<file path="config.mk">
export PLATFORM = asap7
export DESIGN_NAME = ps_word_packer
export DESIGN_NICKNAME = d
export VERILOG_FILES = /design/src/rtl/ps_word_packer.sv
export SDC_FILE = /design/constraint.sdc
export NUM_CORES = 1
export LEC_CHECK = 0
export BUFFER_PORTS_ARGS = -buffer_cell BUFx2_ASAP7_75t_R
export CAP_MARGIN = 20
export CORE_UTILIZATION = 62
export CORNER = TC
export DETAILED_ROUTE_END_ITERATION = 8
export PLACE_DENSITY = 0.87
export SYNTH_ARGS = -nofsm -noshare
export SYNTH_HDL_FRONTEND = slang
export SYNTH_SLANG_ARGS = --single-unit
</file>
<file path="constraint.sdc">
# times in ps, capacitances in fF
create_clock -name clk -period 375 [get_ports clk]
set_input_delay 75 -clock clk [delete_from_list [all_inputs] [get_ports clk]]
set_output_delay 75 -clock clk [all_outputs]
set_load 2 [all_outputs]
</file>
<file path="src/rtl/ps_word_packer.sv">
// PacketStream width up-converter: packs up to COUNT input words of one packet
// into a single COUNT*WIDTH output word, flushing short groups on eop.
module ps_word_packer #(
    parameter int WIDTH = 8,
    parameter int COUNT = 4,
    parameter int CW    = $clog2(COUNT + 1)
) (
    input  logic                   reset,
    input  logic                   clk,
    input  logic [WIDTH-1:0]       i_dat,
    input  logic                   i_val,
    input  logic                   i_eop,
    output logic                   i_rdy,
    output logic [COUNT*WIDTH-1:0] o_dat,
    output logic [CW-1:0]          o_cnt,
    output logic                   o_val,
    output logic                   o_eop,
    input  logic                   o_rdy
);
    localparam int IW = $clog2(COUNT);
    localparam logic [IW-1:0] LAST = IW'(COUNT - 1);

    logic [COUNT-1:0][WIDTH-1:0] asm_q, asm_d, grp;
    logic [IW-1:0]               idx_q, idx_d;
    logic [COUNT*WIDTH-1:0]      dat_q, dat_d;
    logic [CW-1:0]               cnt_q, cnt_d;
    logic                        val_q, val_d;
    logic                        eop_q, eop_d;
    logic                        in_xfer, done;

    assign i_rdy   = o_rdy | ~val_q;
    assign in_xfer = i_val & i_rdy;
    assign done    = in_xfer & ((idx_q == LAST) | i_eop);

    // Group as it will leave: earlier lanes from the assembly register,
    // the current word in lane idx, zeros above.
    always_comb begin
        grp = '0;
        for (int k = 0; k < COUNT; k++) begin
            if (IW'(k) < idx_q)
                grp[k] = asm_q[k];
            else if (IW'(k) == idx_q)
                grp[k] = i_dat;
        end
    end

    always_comb begin
        asm_d = asm_q;
        idx_d = idx_q;
        dat_d = dat_q;
        cnt_d = cnt_q;
        val_d = val_q;
        eop_d = eop_q;
        if (done) begin
            asm_d = '0;
            idx_d = '0;
            dat_d = grp;
            cnt_d = CW'(idx_q) + CW'(1);
            eop_d = i_eop;
            val_d = 1'b1;
        end else begin
            if (in_xfer) begin
                asm_d[idx_q] = i_dat;
                idx_d        = idx_q + IW'(1);
            end
            if (val_q & o_rdy)
                val_d = 1'b0;
        end
    end

    always_ff @(posedge clk or posedge reset) begin
        if (reset) begin
            asm_q <= '0;
            idx_q <= '0;
            dat_q <= '0;
            cnt_q <= '0;
            val_q <= 1'b0;
            eop_q <= 1'b0;
        end else begin
            asm_q <= asm_d;
            idx_q <= idx_d;
            dat_q <= dat_d;
            cnt_q <= cnt_d;
            val_q <= val_d;
            eop_q <= eop_d;
        end
    end

    assign o_dat = dat_q;
    assign o_cnt = cnt_q;
    assign o_val = val_q;
    assign o_eop = eop_q;
endmodule

</file>
==> flow_summary_export.csv, run 1 <==
group,metric,value,unit
yosys,syn_inst,310,
clocking,clockBufferDepth,2,
yosys,synthDistinctLibCells,27,
final_layout,area_growth_syn_to_layout,18.7,%
timing,hold_violations,0,
die,dieArea,111,sq um
clocking,cts_tree,"built",
timing,relSlewSlack,55.2,%
detailed_routing,wl_m2,269,um
timing,drv_slew,0,
power_and_ir_drop,cellPowerDensity,11500,nW/um^2
final_layout,utilization,75.9,%
outcome,outcome,"complete, no violations",
setup_path,cp-end-kind,"output port",
clocking,cts_inserted_buffers,9,
setup_path,cp_slowest_cell,"DFFASRHQNx1",
global_routing,grt_start_max_net_pins,33,
timing,rsz0062_at_grt,"false",
timing,max_freq,3670,MHz
power_and_ir_drop,ir_worst_vdd,2.74,mV
clocking,hold_buffers,0,
yosys,ys_ff_latch,63,
setup_path,cp.arrival,197,ps
clocking,post-cts-setup-buffers,0,
timing,finalCritPeriodShare,72.6,%
timing,fin_tns_setup,0,ps
final_layout,n_antenna_cell,0,
detailed_routing,drc,0,
yosys,syn_avg_cell_area,0.146,sq um
detailed_routing,detailroute.wirelength.m3,425,um
die,ios,51,
final_layout,layout-drive-gt1-share,28.8,%
placed_design,dp.cells,469,
final_layout,multi_input_area,16.6,sq um
yosys,ys_seq_area_share,52.7,%
yosys,syn-cell-area,45.4,sq um
detailed_routing,first_pass_iters,4,
yosys,synth_top_area_cell,"DFFASRHQNx1",
placed_design,port_buffers,50,
timing,min_period,272,ps
global_routing,grt_pass1_vias,2955,
detailed_routing,viasPerCell,6.75,
die,die_h,10.6,um
timing,fin_ws,103,ps
setup_path,r2r_start,"idx_q[1]",
clocking,path_clk_slew,34,ps
setup_path,slowest_delay,77,ps
die,die_x,10.6,um
global_routing,grtUsageTotal,10.2,%
detailed_routing,antenna_left,0,
setup_path,path_class,"flop to output port",
placed_design,place_congestion,0.541,
final_layout,fin_area,53.9,sq um
final_layout,finalNetCount,431,
final_layout,final-instance-count-excl-fill,485,
min_path,min_path_type,"input port to asynchronous set/reset pin",
final_layout,layout_common_cells,"DFFASRHQNx1 (63), TIEHIx1 (63), INVx1 (62), BUFx2 (59), AO21x1 (34)",
setup_path,cp-startpoint,"o_val",
setup_path,cp_max_fo,4,
setup_path,required,300,ps
placed_design,dpl_cell_area,52.2,sq um
timing,setup_violations,0,
detailed_routing,dr_wl_m4,147,um
detailed_routing,via_count,3276,
yosys,synth_warnings,1,
setup_path,crit_chain,"OR2x2 > BUFx2",
flow_run,drv_cap,0,
die,num_rows,31,
setup_path,worst_setup_path_start_kind,"flop",
final_layout,seq_area,23.9,sq um
die,start_util,63.9,%
global_routing,grt_pass1_wl,1.44,mm
power_and_ir_drop,p_leak,33.7,nW
final_layout,fillers,351,
placed_design,dp_hpwl,605,um
clocking,cts_resized,0,
placed_design,dpl_worst_slack,84.3,ps
die,core-area,71.0,sq um
detailed_routing,totalWireLength,872,um
timing,clock_skew,5.68,ps
setup_path,cp.buffers_inverters,1,
clocking,cts-root-buf,"BUFx2",
yosys,synth.top_cell.area_share,52.7,%
yosys,synth.area.top_cells,"DFFASRHQNx1 (53%), AO21x1 (6.6%), INVx1 (6.1%)",
clocking,clk_latency,65,ps
global_routing,grt.overflow.total,0,
detailed_routing,wl_per_cell,1.80,um
timing,worst_slew_pin_slew,143,ps
clocking,cts.sinks,63,
detailed_routing,drtIter0Drc,129,
setup_path,path_delay_family,"flip-flops",
clocking,h-tree-depth,3,
worst register-to-register path, stage by stage (launching register included):
cell         delay (ps)
DFFASRHQNx1          75
BUFx3                43
INVx2                40
AND3x2               51
AO21x1               25
OA21x2               22
sequential cells by signal, indices dropped and copies added, names as in the netlist:
signal  flops
idx_q       2
o_eop       1
o_val       1
o_dat      32
asm_q      24
o_cnt       3
final cells by class:
cell class	count	area share, %
Clock buffer	13	2.63
Inverter	65	5.36
Multi-Input combinational cell	160	30.9
Sequential cell	63	44.3
Clock inverter	3	0.487
Tap cell	62	3.36
Tie cell	63	5.12
Timing Repair Buffer	56	7.85
Yosys cell counts, drive strengths merged:
cell       number
INV            65
DFFASRHQN      63
AO21           36
BUF            21
OA21           21
AO221          16
AND2           12
AND3           10
NOR2           10
NAND2           9
AND4            8
AND5            8
AO32            8
AOI21           8
OA211           8
AOI22           2
OAI21           2
OR2             2
TIEHI           1
path summary, 6_finish.rpt:
kind,end,slack [ps],cells past startpoint
max reg2reg,asm_q[18],104,5
min in group clk,o_val,35,3
max in group asynchronous,asm_q[12],237,3
min reg2reg,o_dat[2],55,1
max,i_rdy,103,2
min,o_dat[4],33,2
where the power goes:
part	internal (W)	switching (W)
combinational	0.0000954	0.000120
clock	0.0000676	0.0000748
sequential	0.000231	0.0000282
total	0.000394	0.000223
logic make-up (layout without fill, tap and decap cells):
group	after synthesis	after routing	synth area share [%]
flops	63	63	52.7
other cells	1	63	0.0964
buf+inv	86	137	10.6
compound gates	101	101	24.2
simple gates	59	59	12.4
per-stage QoR:
| stage | power [W] | hold WS (ps) |
|---|---|---|
| after CTS | 0.000617 | 35.0 |
| after floorplan | 0.000429 | 55.2 |
| after global routing | 0.000638 | 32.6 |
| after detailed placement | 0.000479 | 58.0 |
| final | 0.000617 | 33.0 |
| after global placement | 0.000475 | 57.8 |
per-layer routing:
metal	GRT usage [%]	part of all wire, %	vias up
M7	0	0	-
M6	0	0	0
M5	3.08	3.3	0
M4	4.20	17	47
M3	19.9	49	324
M2	23.3	31	1697
M1	-	-	1208
Power figures use the tool's default switching activity.
==> run 2: changes to the inputs <==
--- a/config.mk
+++ b/config.mk
@@ -7,10 +7,10 @@
 export LEC_CHECK = 0
 export BUFFER_PORTS_ARGS = -buffer_cell BUFx2_ASAP7_75t_R
 export CAP_MARGIN = 20
-export CORE_UTILIZATION = 62
+export CORE_UTILIZATION = 52
 export CORNER = TC
 export DETAILED_ROUTE_END_ITERATION = 8
-export PLACE_DENSITY = 0.87
+export PLACE_DENSITY = 0.78
 export SYNTH_ARGS = -nofsm -noshare
 export SYNTH_HDL_FRONTEND = slang
 export SYNTH_SLANG_ARGS = --single-unit
==> constraint.sdc (replaced) <==
# times in ps, capacitances in fF
create_clock -name clk -period 230 [get_ports clk]
set_input_delay 46 -clock clk [delete_from_list [all_inputs] [get_ports clk]]
set_output_delay 46 -clock clk [all_outputs]
set_load 2 [all_outputs]
==> flow_summary_export.csv, run 2 (synthesis gave the netlist of run 1 again) <==
group,metric,value,unit
outcome,outcome,"complete, but fails checks",
outcome,failed_checks,"negative setup slack",
placed_design,dpl_worst_slack,-9.33,ps
clocking,cts.sinks,63,
timing,drv_slew,0,
clocking,cts-root-buf,"BUFx2",
timing,max_freq,4150,MHz
timing,min_period,241,ps
clocking,h-tree-depth,3,
die,dieArea,129,sq um
placed_design,port_buffers,50,
setup_path,cp_max_fo,3,
detailed_routing,wl_per_cell,1.80,um
flow_run,drv_cap,0,
die,ios,51,
final_layout,layout_common_cells,"DFFASRHQNx1 (63), TIEHIx1 (63), INVx1 (61), BUFx2 (60), AO21x1 (33)",
setup_path,path_class,"flop to output port",
final_layout,n_antenna_cell,0,
detailed_routing,drtIter0Drc,75,
timing,clock_skew,5.12,ps
timing,worst_slew_pin_slew,85.1,ps
final_layout,fin_area,58.1,sq um
placed_design,dpl_cell_area,54.4,sq um
setup_path,required,184,ps
setup_path,cp.arrival,195,ps
clocking,cts_tree,"built",
timing,relSlewSlack,73.4,%
power_and_ir_drop,ir_worst_vdd,5.03,mV
detailed_routing,totalWireLength,941,um
final_layout,fillers,426,
detailed_routing,antenna_left,0,
die,die_x,11.3,um
timing,setup_violations,10,
die,start_util,53.2,%
global_routing,grt_pass1_vias,3235,
timing,hold_violations,0,
clocking,cts_inserted_buffers,9,
setup_path,cp-end-kind,"output port",
global_routing,grt_start_max_net_pins,30,
final_layout,area_growth_syn_to_layout,28.1,%
timing,fin_ws,-11.1,ps
min_path,min_path_type,"input port to asynchronous set/reset pin",
timing,rsz0062_at_grt,"true",
global_routing,grtUsageTotal,9.46,%
placed_design,place_congestion,0.548,
detailed_routing,first_pass_iters,4,
power_and_ir_drop,p_leak,40.0,nW
power_and_ir_drop,power,0.00104,W
global_routing,grt.overflow.total,0,
detailed_routing,drc,0,
detailed_routing,wl_m2,294,um
final_layout,largest_register_ff_count,32,
power_and_ir_drop,cellPowerDensity,18000,nW/um^2
die,num_rows,34,
die,core-area,85.3,sq um
detailed_routing,viasPerCell,6.52,
global_routing,grt_pass1_wl,1.52,mm
timing,finalCritPeriodShare,105,%
final_layout,layout-drive-gt1-share,34.7,%
timing,fin_tns_setup,-79.6,ps
final_layout,finalNetCount,465,
detailed_routing,dr_wl_m4,152,um
clocking,path_clk_slew,28,ps
setup_path,worst_setup_path_start_kind,"flop",
placed_design,dp_hpwl,658,um
detailed_routing,via_count,3411,
clocking,clk_latency,61,ps
detailed_routing,detailroute.wirelength.m3,469,um
die,die_h,11.3,um
clocking,clockBufferDepth,2,
-- run 2: cell types whose count changed in the layout (fill, tap and decap cells not counted), sizes merged --
cell,change
BUF,+35
INV,-3
-- run 2: worst max-delay path, stage by stage, from the launching register on --
cell,delay [ps]
DFFASRHQNx1,64
BUFx3,25
OR2x2,25
BUFx3,20
-- run 2: cell type report --
| class | count | area, sq um | area share, % |
|---|---|---|---|
| clock buffers | 14 | 1.36 | 2.33 |
| inverters | 65 | 2.90 | 4.99 |
| multi-input cells | 160 | 16.9 | 29.1 |
| flip-flops and latches | 63 | 23.9 | 41.1 |
| well taps | 68 | 1.98 | 3.41 |
| tie cells | 63 | 2.76 | 4.74 |
| repair buffers | 90 | 8.33 | 14.3 |
-- run 2: power breakdown --
| group | switching (W) | leakage (nW) | internal [W] |
|---|---|---|---|
| clock | 0.000104 | 1.53 | 0.0000944 |
| sequential | 0.0000458 | 10.4 | 0.000377 |
| combinational | 0.000212 | 28.1 | 0.000210 |
| total | 0.000362 | 40.0 | 0.000681 |
-- run 2: worst paths after layout --
path / from / endpoint / slack, ps / depth (start not counted)
worst max register to register: idx_q[1] / o_dat[2] / -9 / 5
worst min register to register: o_eop / o_eop / 56 / 1
max in group asynchronous: reset / idx_q[1] / 136 / 4
worst max-delay path: o_val / i_rdy / -11 / 3
worst min-delay path: reset / o_dat[3] / 15 / 3
min in group clk: i_dat[6] / o_dat[30] / 16 / 2
-- run 2: per-layer routing --
metal,track usage (%),part of all wire [%]
M2,22.0,31
M3,18.5,50
M4,3.69,16
M5,2.47,2.7
M6,0,0
M7,0,0
-- run 2: metrics by stage --
step / utilization, % / hold WS [ps] / instances
CTS: 66.6 / 14.5 / 517
global route: 68.2 / 10.6 / 523
floorplan: - / 55.2 / 372
global placement: 63.8 / 57.0 / 494
detailed placement: 63.8 / 57.5 / 494
finish: 68.2 / 15.2 / 523
-- run 2: what timing repair did --
action,in CTS,in global routing
endpoints found under the hold margin,17,0
gates cloned,0,1
hold buffers,1,0
pin swaps,2,9
gates resized for setup,5,16
endpoints found under the setup margin,30,41
setup buffers,8,7
==> run 3: changes to the inputs <==
--- a/config.mk
+++ b/config.mk
@@ -5,9 +5,10 @@
 export SDC_FILE = /design/constraint.sdc
 export NUM_CORES = 1
 export LEC_CHECK = 0
+export ABC_AREA = 1
 export BUFFER_PORTS_ARGS = -buffer_cell BUFx2_ASAP7_75t_R
 export CAP_MARGIN = 20
-export CORE_UTILIZATION = 52
+export CORE_UTILIZATION = 53
 export CORNER = TC
 export DETAILED_ROUTE_END_ITERATION = 8
 export PLACE_DENSITY = 0.78
==> flow_summary_export.csv, run 3 <==
group,metric,value,unit
final_layout,n_antenna_cell,0,
final_layout,layout_common_cells,"INVx1 (71), OAI21x1 (66), DFFASRHQNx1 (63), TIEHIx1 (63), BUFx2 (59)",
die,num_rows,36,
die,ios,51,
detailed_routing,totalWireLength,1.02,mm
final_layout,finalNetCount,531,
yosys,synth-main-ff-cell,"DFFASRHQNx1",
detailed_routing,viasPerCell,6.13,
timing,max_freq,4050,MHz
global_routing,grtUsageTotal,9.12,%
timing,setup_violations,49,
clocking,hold_buffers,0,
outcome,failed_checks,"negative setup slack",
die,core-area,96.6,sq um
yosys,async_flop_share,100,%
clocking,clockBufferDepth,2,
final_layout,area_growth_syn_to_layout,28.9,%
global_routing,grt_pass1_wl,1.62,mm
detailed_routing,via_count,3650,
clocking,h-tree-depth,3,
clocking,cts-root-buf,"BUFx2",
outcome,outcome,"complete, but fails checks",
clocking,cts_tree,"built",
yosys,synth.area.top_cells,"DFFASRHQNx1 (45%), OAI21x1 (15%), NAND2x1 (6.6%)",
final_layout,fin_area,67.9,sq um
clocking,clk_latency,63,ps
timing,min_period,247,ps
min_path,min_path_type,"input port to asynchronous set/reset pin",
timing,drv_slew,0,
timing,worst_slew_pin_slew,116,ps
global_routing,grt.overflow.total,0,
clocking,cts_inserted_buffers,9,
yosys,synthDistinctLibCells,24,
global_routing,globalRoutem2Util,21.8,%
power_and_ir_drop,p_leak,50.7,nW
detailed_routing,antenna_left,0,
detailed_routing,drtIter0Drc,60,
detailed_routing,drc,0,
setup_path,cp-end-kind,"flop",
power_and_ir_drop,cellPowerDensity,16500,nW/um^2
setup_path,required,273,ps
timing,hold_violations,0,
timing,clock_skew,5.98,ps
placed_design,dpl_cell_area,62.2,sq um
yosys,syn_avg_cell_area,0.144,sq um
timing,fin_ws,-17.0,ps
final_layout,largest_register_ff_count,32,
clocking,path_clk_slew,33,ps
yosys,syn_inst,366,
placed_design,dp.cells,558,
detailed_routing,wl_per_cell,1.71,um
global_routing,grt_start_max_net_pins,64,
yosys,synth.most_common_cell,"INVx1",
final_layout,utilization,70.3,%
setup_path,path_class,"flop to flop",
timing,finalCritPeriodShare,107,%
yosys,ys_ff_latch,63,
timing,rsz0062_at_grt,"true",
setup_path,cp.arrival,290,ps
global_routing,m3_usage,17.9,%
die,die_h,12.0,um
placed_design,dpl_worst_slack,-8.64,ps
global_routing,grt_pass1_vias,3365,
setup_path,worst_setup_path_start_kind,"flop",
die,die_x,12.0,um
placed_design,port_buffers,50,
final_layout,layout-drive-gt1-share,32.3,%
final_layout,final-instance-count-excl-fill,595,
flow_run,drv_cap,0,
placed_design,dp_hpwl,732,um
setup_path,cp_max_fo,8,
timing,relSlewSlack,63.6,%
yosys,ys_seq_area_share,45.3,%
die,start_util,54.5,%
yosys,synth.top_cell.area_share,45.3,%
yosys,synth_top_area_cell,"DFFASRHQNx1",
placed_design,place_congestion,0.573,
yosys,synth_warnings,1,
clocking,cts.sinks,63,
global_routing,grtUsagem4,2.59,%
yosys,yosys-top-cells-count,"INVx1 (74), OAI21x1 (66), DFFASRHQNx1 (63)",
die,dieArea,143,sq um
final_layout,final_common_cell,"INVx1",
global_routing,grt.busiest_layer,"M2",
yosys,syn-cell-area,52.7,sq um
timing,hold_ws,6.56,ps
detailed_routing,first_pass_iters,4,
power_and_ir_drop,ir_worst_vdd,5.80,mV
-- run 3: cell types whose count changed after synthesis, sizes merged, moves of 8 or more --
cell and change:
AO21 -33, AND5 -8, OA21 -20, AOI22 +14
NOR2 +9, INV +13, AND3 -10, AND2 -12
AO32 -8, AO221 -16, NAND2 +53, OA211 -8
OR3 +16, OAI21 +64
-- run 3: logic make-up after synthesis --
family                 synth area share, %
AO/OA/AOI/OAI                         22.5
buffers and inverters                 11.1
other                               0.0831
flip-flops                            45.3
AND/OR/NAND/NOR                       20.7
XOR/XNOR                             0.305
-- run 3: path summary, 6_finish.rpt --
| kind | startpoint | endpoint | slack [ps] | cells after the start |
|---|---|---|---|---|
| setup / recovery | o_val | o_dat[17] | -17 | 7 |
| hold / removal | reset | o_dat[26] | 7 | 3 |
| setup reg to reg | o_val | o_dat[17] | -17 | 7 |
| hold reg to reg | o_dat[27] | o_dat[27] | 55 | 1 |
| max in group asynchronous | reset | asm_q[22] | 177 | 3 |
| min in group clk | i_dat[4] | o_dat[12] | 9 | 3 |
-- run 3: critical path, cell delays in order, from the launching register on --
cell and delay (ps):
DFFASRHQNx1 68, BUFx3 24, OAI21x1 23, INVx3 15
NAND2x2 33, BUFx24 39, NAND2x2 11, OAI21x1 8
-- run 3: cell type report --
class	instances	area [sq um]
clock buffers	15	1.59
fillers	464	28.7
flip-flops and latches	63	23.9
multi-input cells	207	24.2
repair inverters	1	0.0875
tie cells	63	2.76
well taps	72	2.10
clock inverters	1	0.0729
repair buffers	95	9.56
inverters	78	3.60
-- run 3: metal layers --
| metal | routed length [um] | up-vias |
|---|---|---|
| M1 | - | 1393 |
| M2 | 352 | 1997 |
| M3 | 511 | 218 |
| M4 | 115 | 42 |
| M5 | 36 | 0 |
| M6 | 0 | 0 |
| M7 | 0 | - |
-- run 3: power by group --
group	total, W	internal, W	leakage [nW]	switching (W)
Clock	0.000232	0.000118	1.99	0.000114
Combinational	0.000528	0.000205	39.0	0.000323
Sequential	0.000360	0.000331	9.65	0.0000284
-- run 3: metrics by stage --
stage / total power, W / TNS [ps]
after floorplan: 0.000732 / -211
after global placement: 0.000845 / -86.2
after detailed placement: 0.000850 / -167
after CTS: 0.00111 / -161
after global routing: 0.00116 / -767
final: 0.00112 / -449
-- run 3: repair_timing --
item | 4_1_cts | 5_1_grt
setup endpoints to repair | 44 | 62
setup buffers | 11 | 5
resized for setup | 15 | 22
endpoints found under the hold margin | 0 | 0
pin swaps | 13 | 24
cloned | 3 | 3
